**src/rtl/fft_cfg_sink_pkg.sv**
```systemverilog
`default_nettype none
// ============================================================================
//  Module      : fft_cfg_sink_pkg
//  Description : Shared defaults and state encoding for the FFT config sink
//                and its frame counter.
//  Revision    : 1.0  initial release
// ============================================================================
package fft_cfg_sink_pkg;

    localparam int          CFG_W_DEF     = 16;
    localparam int          FWD_BIT_DEF   = 0;
    localparam int          NFFT_LOG2_DEF = 10;
    localparam logic [15:0] RESET_CFG_DEF = 16'h0001;

    // IDLE: nothing held, channel open. PEND: a word waits for the frame end.
    typedef enum logic [0:0] {
        ST_IDLE = 1'b0,
        ST_PEND = 1'b1
    } sink_state_t;

endpackage
`default_nettype wire

```
**src/rtl/fft_cfg_sink_if.sv**
```systemverilog
`default_nettype none
// ============================================================================
//  Module      : fft_cfg_if
//  Description : Valid/ready config channel, one config word per beat.
//  Revision    : 1.0  initial release
// ============================================================================
interface fft_cfg_if #(
    parameter int CFG_W = 16
) ();
    logic             valid;
    logic             ready;
    logic [CFG_W-1:0] data;

    modport master (output valid, output data, input  ready);
    modport slave  (input  valid, input  data, output ready);
endinterface
`default_nettype wire

```
**src/rtl/fft_cfg_sink_frame_counter.sv**
```systemverilog
`default_nettype none
// ============================================================================
//  Module      : fft_frame_counter
//  Description : Counts accepted data beats within a 2**NFFT_LOG2 frame,
//                flags the frame-final beat and reports tlast framing errors.
//                The counter alone defines framing; last never resyncs it.
//  Revision    : 1.0  initial release
// ============================================================================
module fft_frame_counter #(
    parameter int NFFT_LOG2 = 10
) (
    input  wire logic                 i_clk,
    input  wire logic                 i_rstn,
    input  wire logic                 i_beat,
    input  wire logic                 i_last,
    output logic     [NFFT_LOG2-1:0]  o_idx,
    output logic                      o_boundary,
    output logic                      o_evt_tlast_missing,
    output logic                      o_evt_tlast_unexpected
);

    localparam logic [NFFT_LOG2-1:0] LAST_IDX = {NFFT_LOG2{1'b1}};

    logic at_final;

    assign at_final   = (o_idx == LAST_IDX);
    assign o_boundary = i_beat & at_final;

    // Advance the index per beat (natural wrap) and register tlast checks.
    always_ff @(posedge i_clk or negedge i_rstn) begin
        if (!i_rstn) begin
            o_idx                  <= '0;
            o_evt_tlast_missing    <= 1'b0;
            o_evt_tlast_unexpected <= 1'b0;
        end else begin
            if (i_beat) begin
                o_idx <= o_idx + NFFT_LOG2'(1);
            end
            o_evt_tlast_missing    <= i_beat &  at_final & ~i_last;
            o_evt_tlast_unexpected <= i_beat & ~at_final &  i_last;
        end
    end

endmodule
`default_nettype wire

```
**src/rtl/fft_cfg_sink.sv**
```systemverilog
`default_nettype none
// ============================================================================
//  Module      : fft_cfg_sink
//  Description : Accepts FFT config words and commits them only at frame
//                boundaries so each frame runs with one consistent config.
//                Also tracks the data frame position and tlast errors.
//  Revision    : 1.0  initial release
// ============================================================================
module fft_cfg_sink
    import fft_cfg_sink_pkg::*;
#(
    parameter int               CFG_W     = CFG_W_DEF,
    parameter int               FWD_BIT   = FWD_BIT_DEF,
    parameter int               NFFT_LOG2 = NFFT_LOG2_DEF,
    parameter logic [CFG_W-1:0] RESET_CFG = CFG_W'(RESET_CFG_DEF)
) (
    input  wire logic                 i_clk,
    input  wire logic                 i_rstn,
    fft_cfg_if.slave                  cfg,
    input  wire logic                 i_dat_valid,
    input  wire logic                 i_dat_ready,
    input  wire logic                 i_dat_last,
    output logic     [CFG_W-1:0]      o_cfg_word,
    output logic                      o_fwd_inv,
    output logic                      o_cfg_pending,
    output logic                      o_cfg_applied,
    output logic     [NFFT_LOG2-1:0]  o_sample_idx,
    output logic                      o_evt_tlast_missing,
    output logic                      o_evt_tlast_unexpected
);

    sink_state_t      state;
    sink_state_t      state_nxt;
    logic [CFG_W-1:0] pend_word;
    logic [CFG_W-1:0] commit_word;
    logic             commit;
    logic             store;
    logic             beat;
    logic             boundary;

    assign beat = i_dat_valid & i_dat_ready;

    fft_frame_counter #(
        .NFFT_LOG2 (NFFT_LOG2)
    ) u_frame_counter (
        .i_clk                  (i_clk),
        .i_rstn                 (i_rstn),
        .i_beat                 (beat),
        .i_last                 (i_dat_last),
        .o_idx                  (o_sample_idx),
        .o_boundary             (boundary),
        .o_evt_tlast_missing    (o_evt_tlast_missing),
        .o_evt_tlast_unexpected (o_evt_tlast_unexpected)
    );

    // Ready comes straight from the state flop, so it is registered.
    assign cfg.ready     = (state == ST_IDLE);
    assign o_cfg_pending = (state == ST_PEND);
    assign o_fwd_inv     = o_cfg_word[FWD_BIT];

    // Decide whether an offered word commits now or waits for the frame end.
    always_comb begin
        state_nxt   = state;
        commit      = 1'b0;
        store       = 1'b0;
        commit_word = pend_word;
        case (state)
            ST_IDLE: begin
                if (cfg.valid) begin
                    commit_word = cfg.data;
                    // Between frames, or on the edge that closes one: safe now.
                    if (((o_sample_idx == '0) && !beat) || boundary) begin
                        commit = 1'b1;
                    end else begin
                        store     = 1'b1;
                        state_nxt = ST_PEND;
                    end
                end
            end
            ST_PEND: begin
                if (boundary) begin
                    commit    = 1'b1;
                    state_nxt = ST_IDLE;
                end
            end
            default: state_nxt = ST_IDLE;
        endcase
    end

    // State, held word, committed word and the one-cycle applied pulse.
    always_ff @(posedge i_clk or negedge i_rstn) begin
        if (!i_rstn) begin
            state         <= ST_IDLE;
            pend_word     <= '0;
            o_cfg_word    <= RESET_CFG;
            o_cfg_applied <= 1'b0;
        end else begin
            state         <= state_nxt;
            o_cfg_applied <= commit;
            if (store) begin
                pend_word <= cfg.data;
            end
            if (commit) begin
                o_cfg_word <= commit_word;
            end
        end
    end

endmodule
`default_nettype wire

```
**src/flat_wrapper.sv**
```systemverilog
// flat-port wrapper written by rule: the top's interface ports become plain ports
module fft_cfg_sink_flat import fft_cfg_sink_pkg::*;
#(
    parameter int               CFG_W     = CFG_W_DEF,
    parameter int               FWD_BIT   = FWD_BIT_DEF,
    parameter int               NFFT_LOG2 = NFFT_LOG2_DEF,
    parameter logic [CFG_W-1:0] RESET_CFG = CFG_W'(RESET_CFG_DEF)
)
  (i_clk, i_rstn, i_dat_valid, i_dat_ready, i_dat_last, o_cfg_word, o_fwd_inv, o_cfg_pending, o_cfg_applied, o_sample_idx, o_evt_tlast_missing, o_evt_tlast_unexpected, cfg_valid, cfg_data, cfg_ready);
  fft_cfg_if #(.CFG_W(CFG_W)) cfg_i ();
  input  wire logic i_clk;
  input  wire logic i_rstn;
  input  wire logic i_dat_valid;
  input  wire logic i_dat_ready;
  input  wire logic i_dat_last;
  output logic     [CFG_W-1:0] o_cfg_word;
  output logic o_fwd_inv;
  output logic o_cfg_pending;
  output logic o_cfg_applied;
  output logic     [NFFT_LOG2-1:0] o_sample_idx;
  output logic o_evt_tlast_missing;
  output logic o_evt_tlast_unexpected;
  input wire logic [$bits(cfg_i.valid)-1:0] cfg_valid;
  input wire logic [$bits(cfg_i.data)-1:0] cfg_data;
  output wire logic [$bits(cfg_i.ready)-1:0] cfg_ready;
  assign cfg_i.valid = cfg_valid;
  assign cfg_i.data = cfg_data;
  assign cfg_ready = cfg_i.ready;
  fft_cfg_sink #(.CFG_W(CFG_W), .FWD_BIT(FWD_BIT), .NFFT_LOG2(NFFT_LOG2), .RESET_CFG(RESET_CFG)) u_core (.i_clk(i_clk), .i_rstn(i_rstn), .cfg(cfg_i), .i_dat_valid(i_dat_valid), .i_dat_ready(i_dat_ready), .i_dat_last(i_dat_last), .o_cfg_word(o_cfg_word), .o_fwd_inv(o_fwd_inv), .o_cfg_pending(o_cfg_pending), .o_cfg_applied(o_cfg_applied), .o_sample_idx(o_sample_idx), .o_evt_tlast_missing(o_evt_tlast_missing), .o_evt_tlast_unexpected(o_evt_tlast_unexpected));
endmodule
```
**config.mk**
```make
export PLATFORM = asap7
export DESIGN_NAME = fft_cfg_sink_flat
export DESIGN_NICKNAME = d
export VERILOG_FILES = /design/src/rtl/fft_cfg_sink_pkg.sv /design/src/rtl/fft_cfg_sink_if.sv /design/src/rtl/fft_cfg_sink_frame_counter.sv /design/src/rtl/fft_cfg_sink.sv /design/src/flat_wrapper.sv
export SDC_FILE = /design/constraint.sdc
export NUM_CORES = 1
export LEC_CHECK = 0
export ABC_AREA = 1
export BUFFER_PORTS_ARGS = -buffer_cell BUFx2_ASAP7_75t_R
export CAP_MARGIN = 10
export CORE_MARGIN = 1
export CORE_UTILIZATION = 61
export CORNER = WC
export CTS_CLUSTER_DIAMETER = 50
export CTS_CLUSTER_SIZE = 40
export DETAILED_ROUTE_END_ITERATION = 10
export GPL_ROUTABILITY_DRIVEN = 0
export PLACE_DENSITY = 0.87
export SLEW_MARGIN = 20
export SYNTH_ARGS = -nofsm -noshare
export SYNTH_HDL_FRONTEND = slang
export SYNTH_HIERARCHICAL = 1
export SYNTH_MINIMUM_KEEP_SIZE = 0
export SYNTH_SLANG_ARGS = --single-unit
```
**constraint.sdc**
```tcl
# times in ps, capacitances in fF
create_clock -name i_clk -period 1539 [get_ports i_clk]
set_clock_uncertainty 20 [all_clocks]
set_input_delay 307.8 -clock i_clk [delete_from_list [all_inputs] [get_ports i_clk]]
set_output_delay 307.8 -clock i_clk [all_outputs]
set_load 2 [all_outputs]
```
# Word-level counts from Yosys, hierarchy flattened
# Index checks and enable logic that the tools add are counted.
# Widths: inputs -> output; s select.
word_totals:
  register_bits: 46
  latch_bits: 0
  mem_bits_rw: 0
  mem_bits_ro: 0
  input_bits: 22
  out_inout_bits: 32
  mem_count: 0
classes:
  n_addsub: 1
  n_mul: 0
  n_div: 0
  n_lt_le_gt_ge: 0
  n_eq_ne: 1
  n_shift: 0
  n_mux: 11
  bitwise: 8
  n_reduce_logical: 4
ops:
  columns: ["operator", "n"]
  rows:
  - ["$mux 16", 2]
  - ["$add 10x1->10 const B", 1]
  - ["$eq 10x10->1 const B", 1]
  - ["$logic_not 10->1", 1]
  - ["$mux 1", 7]
  - ["$and 1x1->1", 5]
  - ["$pmux 1 s2", 2]
  - ["$not 1->1", 3]
  - ["$logic_and 1x1->1", 1]
  - ["$logic_not 1->1", 1]
  - ["$logic_or 1x1->1", 1]

# Depth between registers and ports, before layout
# Gate-level depths: netlist of run 1.
depth:
  word_depth: 7
  ltp_mapped: 13

# Modules after synthesis
# Netlist of run 1, hierarchy kept.
by_module_without_submodules:
  columns: ["module", "instances", "cells_each", "area_per_inst_um2", "seq_area_each_um2"]
  rows:
  - ["fft_cfg_sink", 1, 222, 30.574, 12.889]
  - ["fft_frame_counter", 1, 61, 9.973, 4.549]

# Worst setup path after synthesis of run 1
# No wires, ideal clock.
synth_timing:
  kind: "in2reg"
  from: "input i_dat_valid"
  to: "register u_core.o_cfg_word[10]"
  arrival_ps: 719.0
  t_required_ps: 1482.0
  path_slack_ps: 763.0
  stages: 13
  cell_sequence: "NAND2x1 > INVx1 > INVx3 > NOR2x2 > NAND3x2 > NOR3x2 > INVx1 > OA21x2 > BUFx6f > INVx2 > OAI21x1 > BUFx6f > OAI21x1"
synth_via:
  word_cells_on_any_way: 9
  classes_between: "4 x mux; 2 x bitwise; 3 x reduce/logical"
synth_lines:
  columns: ["item", "line", "rtl"]
  rows:
  - ["start, declared", "flat_wrapper.sv:13", "input wire logic i_dat_valid;"]
  - ["$and 1x1->1 *", "fft_cfg_sink.sv:41", "assign beat = i_dat_valid & i_dat_ready;"]
  - ["via u_core.beat", "fft_cfg_sink.sv:38", "logic beat;"]
  - ["$and 1x1->1 *", "fft_cfg_sink_frame_counter.sv:27", "assign o_boundary = i_beat & at_final;"]
  - ["via u_core.boundary", "fft_cfg_sink.sv:39", "logic boundary;"]
  - ["$logic_or 1x1->1", "fft_cfg_sink.sv:72", "if (((o_sample_idx == '0) && !beat) || boundary) begin"]
  - ["$mux 1", "fft_cfg_sink.sv:72", null]
  - ["$mux 1", "fft_cfg_sink.sv:69", "if (cfg.valid) begin"]
  - ["$pmux 1 s2 *", "fft_cfg_sink.sv:67", "case (state)"]
  - ["end signal, assigned", "fft_cfg_sink.sv:104", "o_cfg_word <= commit_word;"]
  - ["end, declared", "fft_cfg_sink.sv:23", "output logic [CFG_W-1:0] o_cfg_word,"]
# The timed path passes the listed nets; every way through them passes the cells marked *.
# A chain may end at the register's enable or synchronous reset.

# Worst setup path after layout of run 1
layout_timing:
  from: "input i_dat_valid"
  to: "register u_core.pend_word[11]"
layout_via:
  word_cells_on_any_way: 8
  classes_between: "3 x mux; 2 x bitwise; 3 x reduce/logical"
layout_lines:
  columns: ["item", "line", "rtl"]
  rows:
  - ["$and 1x1->1", "fft_cfg_sink.sv:41", null]
  - ["via u_core.beat", "fft_cfg_sink.sv:38", null]
  - ["$and 1x1->1", "fft_cfg_sink_frame_counter.sv:27", null]
  - ["via u_core.boundary", "fft_cfg_sink.sv:39", null]
  - ["$logic_or 1x1->1", "fft_cfg_sink.sv:72", null]
  - ["$mux 1", "fft_cfg_sink.sv:72", null]
  - ["$mux 1", "fft_cfg_sink.sv:69", null]
  - ["$mux 1", "fft_cfg_sink.sv:67", null]
  - ["end signal, assigned", "fft_cfg_sink.sv:101", "pend_word <= cfg.data;"]
  - ["end, declared", "fft_cfg_sink.sv:34", "logic [CFG_W-1:0] pend_word;"]
# The timed path passes the listed nets, and every way through them passes these cells.

==> summary.txt, run 1 <==
Yosys
  • Largest area contributor in the synthesized netlist: DFFASRHQNx1_ASAP7_75t_R
  • Warnings, synthesis: 34
  • Leading cell types by total area after synthesis: DFFASRHQNx1_ASAP7_75t_R 43%, OAI21x1_ASAP7_75t_R 14%, NAND3x1_ASAP7_75t_R 6.7%
  • Flip-flop cell with the highest count after synthesis: DFFASRHQNx1_ASAP7_75t_R
  • Most instantiated library cell after synthesis: OAI21x1_ASAP7_75t_R
  • Synth top cells by count: 50 x OAI21x1_ASAP7_75t_R, 48 x INVx1_ASAP7_75t_R, 46 x DFFASRHQNx1_ASAP7_75t_R
  • Number of distinct library cells after synthesis: 27
  • Post-synth design cell area: 40.5 µm²
  • Gate count of the mapped netlist: ~280
  • Sequential share of the synthesized area: 43.0%
  • Flip-flop and latch count after synthesis: 46
  • Mean instance size in the synthesized netlist: 0.143 µm²
  • Share of async-settable or async-resettable flops after synthesis: 100%
  • Fraction of synthesized cell area taken by the top area cell type: 43.0%

Timing
  • Count of final max-slew check failures: 0
  • Shortest clock period the worst path allows after layout: between 800 and 900 ps
  • Total count of hold-check failures in the final report: 0
  • Pin slew with the least headroom to its limit: about 240 ps
  • Part of the cycle the worst path needs: 53.8%
  • Unrepaired setup endpoints after global routing: no
  • Setup TNS Final: 0 ps
  • Normalized max-slew margin: 26.3%
  • Setup-violating endpoint count in the final report: 0
  • Maximum clock rate: 1210 MHz

Critical path
  • Worst path cell trace: BUFx2, NAND2x1, INVx1, INVx3, NOR2x2, NAND3x2, NOR3x2, AOI21x1, BUFx2, NAND3x1, NAND2x1
  • Startpoint types: input port
  • Delay contributed by the slowest stage of the critical path: 137 ps
  • FF-to-FF path depth: 7
  • Crit Path Category: in -> reg
  • Cell type of the slowest stage on the worst timing path: BUFx2_ASAP7_75t_R
  • Arrival time reported for the critical path endpoint: 859 ps
  • Critical path fanouts, max: 21
  • Endpoint required time on the critical path: around 1600 ps
  • Capturing element type of the critical path: flop

Layout
  • Layout Utilization: about three quarters
  • Area Overhead vs Synth: 17.3%
  • Fraction of layout instances using a drive strength above 1: 24.7%
  • Diodes inserted: 0
  • Count of nets after finishing: 398
  • Layout filler cell count: 338

Routing
  • Via density per instance: 5.91
  • DRT iter0 DRCs: 75
  • Vias after detailed routing: ~2,600
  • Per-cell routed wire length: 1.52 µm
  • Number of nets with antenna violations after routing: 0
  • Drt first pass iters: 4
  • Total wire length after detailed routing: between 600 and 700 µm
  • Post-detailed-route DRC marker count: 0

Global route
  • Overall fraction of global-route tracks in use: under 10%
  • Vias in the first global route: 2,531
  • Maximum number of pins on one net before global-route repair: approximately 50
  • Global-route wire length before repair: 1120 µm
  • Overall overflow remaining after global route: 0

Clock tree
  • Post-CTS setup buffer count: 0
  • Worst-case clock buffer depth: 2
  • Clock slew at reported path FFs: 64 ps
  • Clock Tree Root: BUFx2_ASAP7_75t_R
  • Clock tree from TritonCTS: built
  • H-tree Lvls: 2
  • Post-CTS Hold Fix Bufs: 0
  • Clock latency at the later pin of the worst-skew pair: about 83 ps
  • Number of instances resized during post-cts repair: 0
  • Total CTS buffers: 5
  • Number of clock sinks: 46

Die
  • Effective utilization at floorplan: 63.9%
  • Num rows: 29
  • Placeable core area: roughly 63 µm²
  • Die extent in y: between 10 and 15 µm
  • Die footprint: a little over 100 µm²
  • Ports placed on the boundary: 54
  • Die X: 10.2 µm

Power
  • Peak supply drop: around 440 µV
  • Power per standard cell area: 1240 nW/µm²
  • Cell leakage power: 489 nW

Min path
  • Number of cells on the worst hold path: 1
  • Min-Delay Path Class: reg -> reg

Run
  • Max Cap Violations: 0

Placed design
  • Number of buffers inserted by port buffering: 53
  • Final HPWL from detailed placement: 519 µm

Status
  • Run status: complete, no violations
==> worst max-delay path, delay by kind of cell <==
kind                   cells  cell delay, ps
buffers and inverters      4             229
AO/OA/AOI/OAI              1             122
AND/OR/NAND/NOR            6             191
==> registers in the layout, summed over array words and instances (netlist names) <==
| register | cells |
|---|---|
| u_core/o_cfg_applied | 1 |
| u_core/o_cfg_pending | 1 |
| u_core/o_cfg_word | 16 |
| u_core/pend_word | 16 |
| u_core/u_frame_counter/o_evt_tlast_missing | 1 |
| u_core/u_frame_counter/o_evt_tlast_unexpected | 1 |
| u_core/u_frame_counter/o_idx | 10 |
==> worst paths after layout <==
kind,startpoint,to,slack [ps]
worst max-delay path,i_dat_valid,u_core/pend_word[11]$_DFFE_PN0P_,712
min in group asynchronous,i_rstn,u_core/pend_word[7]$_DFFE_PN0P_,220
worst min register to register,u_core/u_frame_counter/o_idx[5]$_DFFE_PN0P_,u_core/u_frame_counter/o_idx[5]$_DFFE_PN0P_,70
worst min-delay path,u_core/u_frame_counter/o_idx[5]$_DFFE_PN0P_,u_core/u_frame_counter/o_idx[5]$_DFFE_PN0P_,70
worst max register to register,u_core/o_cfg_pending$_DFF_PN0_,u_core/o_cfg_applied$_DFF_PN0_,895
max in group asynchronous,i_rstn,u_core/o_cfg_word[2]$_DFFE_PN0P_,1114
==> power by group <==
part / switching, mW / internal (mW)
Clock: 0.00886 / 0.00480
Combinational: 0.0127 / 0.00793
Sequential: 0.00299 / 0.0210
Total: 0.0246 / 0.0338
==> per-layer routing <==
metal  vias up  routed length [µm]  global-route usage [%]
M1        1007                   -                       -
M2        1383                 238                    20.2
M3         150                 307                    16.2
M4          31                  80                    2.74
M5           0                  33                    3.53
M6           0                   0                       0
M7           -                   0                       0
==> through the flow <==
stage / power, mW / hold slack, ps / instances / instance area (µm²) / worst slack (ps)
after global placement: 0.0456 / 69.6 / 427 / 46.9 / 626
after detailed placement: 0.0458 / 72.5 / 427 / 46.9 / 617
after floorplan: 0.0401 / 67.0 / 327 / 42.5 / 763
after CTS: 0.0592 / 70.3 / 435 / 47.6 / 709
after global routing: 0.0613 / 73.8 / 435 / 47.6 / 687
final: 0.0588 / 69.9 / 435 / 47.6 / 712
==> layout make-up <==
| type | instances | area [µm²] | area share (%) |
|---|---|---|---|
| clock inverters | 2 | 0.146 | 0.306 |
| multi-input cells | 163 | 18.9 | 39.7 |
| inverters | 57 | 2.71 | 5.70 |
| flip-flops and latches | 46 | 17.4 | 36.7 |
| clock buffers | 6 | 0.539 | 1.13 |
| repair buffers | 57 | 4.16 | 8.73 |
| well taps | 58 | 1.69 | 3.56 |
| tie cells | 46 | 2.01 | 4.23 |
==> cells by family (layout without fill, tap and decap cells) <==
kind of cell / after synthesis / count (layout) / synth area share (%)
compound gates: 74 / 74 / 20.1
xor+xnor: 6 / 6 / 2.41
buf+inv: 72 / 122 / 10.2
flops: 46 / 46 / 43.0
other cells: 2 / 46 / 0.216
simple gates: 83 / 83 / 24.0
==> placed cells by master (no fill, tap or decap), drive strengths merged <==
master,instances
OA21,2
NOR2,31
XNOR2,1
OAI21,50
NAND3,19
AND2,5
TIEHI,46
XOR2,5
AO21,16
NAND2,24
BUF,63
AOI21,5
OAI22,1
OR3,1
DFFASRHQN,46
INV,59
NOR3,3
Power figures use the tool's default switching activity.
==> run 2, diff against run 1 <==
Settings changed: ABC_AREA 1 to 0, CORE_UTILIZATION 61 to 54, PLACE_DENSITY 0.87 to 0.8.
Clock period 1539 ps to 810 ps, I/O delays scaled along.
==> summary.txt, run 2 <==
Status
  • Run status: complete, no violations

Critical path
  • Delay contributed by the slowest stage of the critical path: 147 ps
  • Critical path fanouts, max: 19
  • Cell type of the slowest stage on the worst timing path: NAND2x1_ASAP7_75t_R
  • Startpoint types: flop
  • Buf+Inv Stages, Crit Path: 1
  • Capturing element type of the critical path: flop
  • Arrival time reported for the critical path endpoint: 637 ps
  • Cell class contributing the biggest share of worst-path delay: simple AND/OR/NAND/NOR gates
  • Worst path cell trace: INVx1, OR4x1, OR3x1, NAND2x1, OA21x2
  • Endpoint required time on the critical path: around 850 ps
  • Crit Path Category: reg -> reg

Routing
  • DRT iter0 DRCs: 78
  • Drt first pass iters: 4
  • Total wire length after detailed routing: 571 µm
  • Per-cell routed wire length: between 1.5 and 2 µm
  • Via density per instance: 6.27
  • Vias after detailed routing: around 2,200
  • Number of nets with antenna violations after routing: 0
  • Post-detailed-route DRC marker count: 0

Timing
  • Shortest clock period the worst path allows after layout: around 600 ps
  • Count of final max-slew check failures: 0
  • Part of the cycle the worst path needs: between 70% and 80%
  • Setup-violating endpoint count in the final report: 0
  • Unrepaired setup endpoints after global routing: no
  • Maximum clock rate: 1660 MHz
  • Pin slew with the least headroom to its limit: 213 ps
  • Normalized max-slew margin: 33.4%
  • Total count of hold-check failures in the final report: 0
  • Setup TNS Final: 0 ps

Placed design
  • Final HPWL from detailed placement: 419 µm
  • Number of buffers inserted by port buffering: 53

Layout
  • Leading cell types in the layout, fill and taps excluded: 62 x BUFx2_ASAP7_75t_R, 48 x INVx1_ASAP7_75t_R, 46 x DFFASRHQNx1_ASAP7_75t_R, 46 x TIEHIx1_ASAP7_75t_R, 17 x AO21x1_ASAP7_75t_R
  • Layout filler cell count: 289
  • Diodes inserted: 0
  • Count of nets after finishing: 311
  • Largest registers: u_core/o_cfg_word (16), u_core/pend_word (16), u_core/u_frame_counter/o_idx (10)
  • Fraction of layout instances using a drive strength above 1: 33.2%
  • Area Overhead vs Synth: 23.3%
  • Commonest non-fill, non-tap cell in the layout: BUFx2_ASAP7_75t_R

Die
  • Placeable core area: 54.3 µm²
  • Die X: 9.53 µm
  • Effective utilization at floorplan: 56.3%
  • Num rows: 27
  • Die footprint: 90.7 µm²
  • Die extent in y: 9.53 µm
  • Ports placed on the boundary: 54

Yosys
  • Sequential share of the synthesized area: 57.0%
  • Leading cell types by total area after synthesis: DFFASRHQNx1_ASAP7_75t_R 57%, AO222x2_ASAP7_75t_R 9.2%, INVx1_ASAP7_75t_R 6.9%
  • Post-synth design cell area: 30.6 µm²
  • Warnings, synthesis: 34
  • Flip-flop and latch count after synthesis: 46
  • Gate count of the mapped netlist: 192
  • Most instantiated library cell after synthesis: INVx1_ASAP7_75t_R
  • Largest area contributor in the synthesized netlist: DFFASRHQNx1_ASAP7_75t_R
  • Fraction of synthesized cell area taken by the top area cell type: 57.0%
  • Number of distinct library cells after synthesis: 24
  • Flip-flop cell with the highest count after synthesis: DFFASRHQNx1_ASAP7_75t_R
  • Share of async-settable or async-resettable flops after synthesis: 100%
  • Synth top cells by count: 48 x INVx1_ASAP7_75t_R, 46 x DFFASRHQNx1_ASAP7_75t_R, 17 x AO21x1_ASAP7_75t_R
  • Mean instance size in the synthesized netlist: 0.159 µm²

Power
  • Power per standard cell area: 3120 nW/µm²
  • Cell leakage power: ~350 nW
  • Total power of the final layout: around 120 µW
  • Peak supply drop: 822 µV

Global route
  • Global-route wire length before repair: 917 µm
  • Vias in the first global route: 2,003
  • Overall fraction of global-route tracks in use: 8.15%
  • Overall overflow remaining after global route: 0
  • Maximum number of pins on one net before global-route repair: 32

Clock tree
  • Clock slew at reported path FFs: 60 ps
  • Post-CTS setup buffer count: 0
  • Post-CTS Hold Fix Bufs: 0
  • Number of instances resized during post-cts repair: 0
  • Worst-case clock buffer depth: 2
  • Number of clock sinks: 46
  • Clock latency at the later pin of the worst-skew pair: 81 ps
  • Clock tree from TritonCTS: built
  • Total CTS buffers: 5
  • H-tree Lvls: 2
  • Clock Tree Root: BUFx2_ASAP7_75t_R

Run
  • Max Cap Violations: 0

Min path
  • Min-Delay Path Class: in -> reg
[run 2: area by class of cell]
type / instances / area (µm²) / share of cell area [%]
Tie cell: 46 / 2.01 / 5.33
Multi-Input combinational cell: 86 / 10.0 / 26.6
Sequential cell: 46 / 17.4 / 46.2
Clock buffer: 7 / 0.510 / 1.35
Timing Repair Buffer: 55 / 4.01 / 10.6
Inverter: 49 / 2.16 / 5.72
Tap cell: 54 / 1.57 / 4.17
[run 2: worst paths after layout]
kind                                                              from                                                       to  slack (ps)  cells after the start
max                        u_core/u_frame_counter/o_idx[4]$_DFFE_PN0P_                         u_core/pend_word[15]$_DFFE_PN0P_         208                      5
min                                                         i_dat_last  u_core/u_frame_counter/o_evt_tlast_unexpected$_DFF_PN0_          76                      2
max reg2reg                u_core/u_frame_counter/o_idx[4]$_DFFE_PN0P_                         u_core/pend_word[15]$_DFFE_PN0P_         208                      5
min reg2reg                             u_core/o_cfg_pending$_DFF_PN0_                           u_core/o_cfg_pending$_DFF_PN0_          80                      1
max in group asynchronous                                       i_rstn                         u_core/pend_word[13]$_DFFE_PN0P_         523                      2
min in group asynchronous                                       i_rstn                         u_core/o_cfg_word[1]$_DFFE_PN0P_          87                      1
[run 2: worst register-to-register path: stages (launching register included)]
cell                     delay [ps]
DFFASRHQNx1_ASAP7_75t_R         126
INVx1_ASAP7_75t_R                41
OR4x1_ASAP7_75t_R                61
OR3x1_ASAP7_75t_R               110
NAND2x1_ASAP7_75t_R             148
OA21x2_ASAP7_75t_R               69
[run 2: metal layers]
layer | share of wire, % | wire [µm] | track usage [%] | up-vias
M1 | - | - | - | 785
M3 | 50 | 288 | 16.9 | 171
M7 | 0 | 0 | 0 | -
M4 | 12 | 67 | 3.12 | 37
M2 | 33 | 188 | 16.9 | 1159
M6 | 0 | 0 | 0 | 0
M5 | 4.6 | 26 | 3.02 | 0
[run 2: cells by family (layout without fill, tap and decap cells)]
group	count (synthesis)	count (layout)	share of synthesized area (%)
AND/OR/NAND/NOR	37	37	11.2
buffers and inverters	58	111	9.96
other	2	46	0.286
AO/OA/AOI/OAI	41	41	17.3
flip-flops	46	46	57.0
XOR/XNOR	8	8	4.29
[run 2: where the power goes]
part / internal (mW) / switching (mW) / leakage [nW]
Combinational: 0.0175 / 0.0183 / 245
Sequential: 0.0528 / 0.00683 / 98.6
Clock: 0.00682 / 0.0152 / 6.60
Total: 0.0771 / 0.0403 / 350
[run 2: per-stage QoR]
step / setup WS [ps] / hold WS, ps / std cells / util, % / instance area [µm²]
6_report: 208 / 76.4 / 343 / 69.4 / 37.7
2_1_floorplan: 209 / 79.5 / 236 / - / 32.5
5_1_grt: 182 / 71.5 / 343 / 69.4 / 37.7
4_1_cts: 211 / 74.8 / 343 / 69.4 / 37.7
3_5_place_dp: 147 / 81.1 / 336 / 68.5 / 37.2
3_3_place_gp: 154 / 81.8 / 336 / 68.5 / 37.2
==> run 3, diff against run 2 <==
Clock period 810 ps to 611 ps, I/O delays scaled along.
==> summary.txt, run 3 (same netlist as run 2, synthesis figures left out) <==
Critical path
  • Critical path fanouts, max: 17
  • Arrival time reported for the critical path endpoint: 594 ps
  • Endpoint required time on the critical path: between 600 and 700 ps
  • Crit Path Category: reg -> reg
  • Capturing element type of the critical path: flop
  • Startpoint types: flop
  • Minimum setup slack among reg-to-reg paths: 51 ps

Global route
  • Overall overflow remaining after global route: 0
  • Vias in the first global route: 2,079
  • Routing usage on M3: between 10% and 20%
  • Maximum number of pins on one net before global-route repair: 35
  • Global route hottest layer: M3
  • M4 routing resource usage after global routing: 2.85%
  • Overall fraction of global-route tracks in use: 8.11%
  • GRT M2 Usage: approximately 17%
  • Global-route wire length before repair: between 900 and 1000 µm

Clock tree
  • Total CTS buffers: 5
  • H-tree Lvls: 2
  • Clock tree from TritonCTS: built
  • Number of instances resized during post-cts repair: 0
  • Clock Tree Root: BUFx2_ASAP7_75t_R
  • Post-CTS setup buffer count: 0
  • Number of clock sinks: 46
  • Clock slew at reported path FFs: 57 ps
  • Clock latency at the later pin of the worst-skew pair: 80 ps
  • Worst-case clock buffer depth: 2
  • Post-CTS Hold Fix Bufs: 0

Timing
  • Shortest clock period the worst path allows after layout: 560 ps
  • Normalized max-slew margin: 30.3%
  • Count of final max-slew check failures: 0
  • Part of the cycle the worst path needs: 91.7%
  • WHS: 37.7 ps
  • Setup TNS Final: 0 ps
  • Maximum clock rate: about 1800 MHz
  • Setup-violating endpoint count in the final report: 0
  • Unrepaired setup endpoints after global routing: no
  • Worst setup slack after layout: between 50 and 60 ps
  • Pin slew with the least headroom to its limit: 223 ps
  • Total count of hold-check failures in the final report: 0

Layout
  • Area Overhead vs Synth: 24.3%
  • Area taken by multi-input logic gates: 10.0 µm²
  • Footprint of the flip-flops and latches: around 17 µm²
  • Commonest non-fill, non-tap cell in the layout: BUFx2_ASAP7_75t_R
  • Diodes inserted: 0
  • Area of all placed cells without fillers: 38.0 µm²
  • Count of nets after finishing: 314
  • Leading cell types in the layout, fill and taps excluded: 64 x BUFx2_ASAP7_75t_R, 48 x INVx1_ASAP7_75t_R, 46 x DFFASRHQNx1_ASAP7_75t_R, 46 x TIEHIx1_ASAP7_75t_R, 17 x AO21x1_ASAP7_75t_R
  • Fraction of layout instances using a drive strength above 1: roughly a third
  • Largest registers: u_core/o_cfg_word (16), u_core/pend_word (16), u_core/u_frame_counter/o_idx (10)
  • Layout filler cell count: approximately 310

Die
  • Die footprint: about 91 µm²
  • Die X: 9.53 µm
  • Placeable core area: 54.3 µm²
  • Die extent in y: 9.53 µm
  • Num rows: 27
  • Effective utilization at floorplan: between 50% and 60%
  • Ports placed on the boundary: 54

Power
  • Peak supply drop: 1160 µV
  • Cell leakage power: 360 nW
  • Power per standard cell area: a little over 4000 nW/µm²
  • Total power of the final layout: 155 µW

Routing
  • Vias after detailed routing: 2,160
  • Total wire length after detailed routing: approximately 570 µm
  • Per-cell routed wire length: around 1.7 µm
  • Via density per instance: 6.24
  • Drt first pass iters: 3
  • DRT iter0 DRCs: 57
  • Number of nets with antenna violations after routing: 0
  • Post-detailed-route DRC marker count: 0

Placed design
  • Placement-stage worst setup slack: 37.1 ps
  • Placed standard-cell area: 37.5 µm²
  • Number of buffers inserted by port buffering: 53
  • Final HPWL from detailed placement: 430 µm

Run
  • Max Cap Violations: 0

Status
  • Run status: complete, no violations

Min path
  • Min-Delay Path Class: in -> reg
-- run 3: cell types whose count changed in the layout (fill, tap and decap cells not counted), sizes merged --
| cell | before | now |
|---|---|---|
| BUF | 62 | 65 |
-- run 3: path summary, 6_finish.rpt --
| kind | from | end | cells after the start |
|---|---|---|---|
| max reg2reg | u_core/u_frame_counter/o_idx[4]$_DFFE_PN0P_ | u_core/pend_word[14]$_DFFE_PN0P_ | 5 |
| min | i_dat_last | u_core/u_frame_counter/o_evt_tlast_unexpected$_DFF_PN0_ | 2 |
| min reg2reg | u_core/o_cfg_pending$_DFF_PN0_ | u_core/o_cfg_pending$_DFF_PN0_ | 1 |
| max | u_core/u_frame_counter/o_idx[4]$_DFFE_PN0P_ | u_core/pend_word[14]$_DFFE_PN0P_ | 5 |
| max in group asynchronous | i_rstn | u_core/o_cfg_word[15]$_DFFE_PN0P_ | 2 |
| min in group asynchronous | i_rstn | u_core/o_cfg_word[12]$_DFFE_PN0P_ | 1 |
-- run 3: cell type report --
type / count / area share [%]
clock buffer: 7 / 1.34
inverter: 49 / 5.68
multi-input combinational: 86 / 26.4
sequential: 46 / 45.9
tap: 54 / 4.14
tie: 46 / 5.29
timing repair buffer: 58 / 11.3
-- run 3: per-layer routing --
metal  vias up  wire (µm)
M4          36         62
M6           0          0
M3         151        277
M1         792          -
M7           -          0
M2        1181        196
M5           0         34
-- run 3: critical path, cell delays in order (launching register included) --
cell and delay [ps]:
DFFASRHQNx1_ASAP7_75t_R 128, INVx1_ASAP7_75t_R 40, OR4x1_ASAP7_75t_R 64, OR3x1_ASAP7_75t_R 90, NAND2x1_ASAP7_75t_R 125, OA21x2_ASAP7_75t_R 65
-- run 3: metrics by stage --
step	utilization, %	cells
after floorplan	-	236
after global placement	69.0	339
after detailed placement	69.0	339
after CTS	70.0	346
after global routing	70.0	346
final	70.0	346
-- run 3: where the power goes --
part | switching [mW] | internal [mW] | total (mW)
Combinational | 0.0240 | 0.0233 | 0.0475
Sequential | 0.00905 | 0.0700 | 0.0791
Clock | 0.0197 | 0.00905 | 0.0288
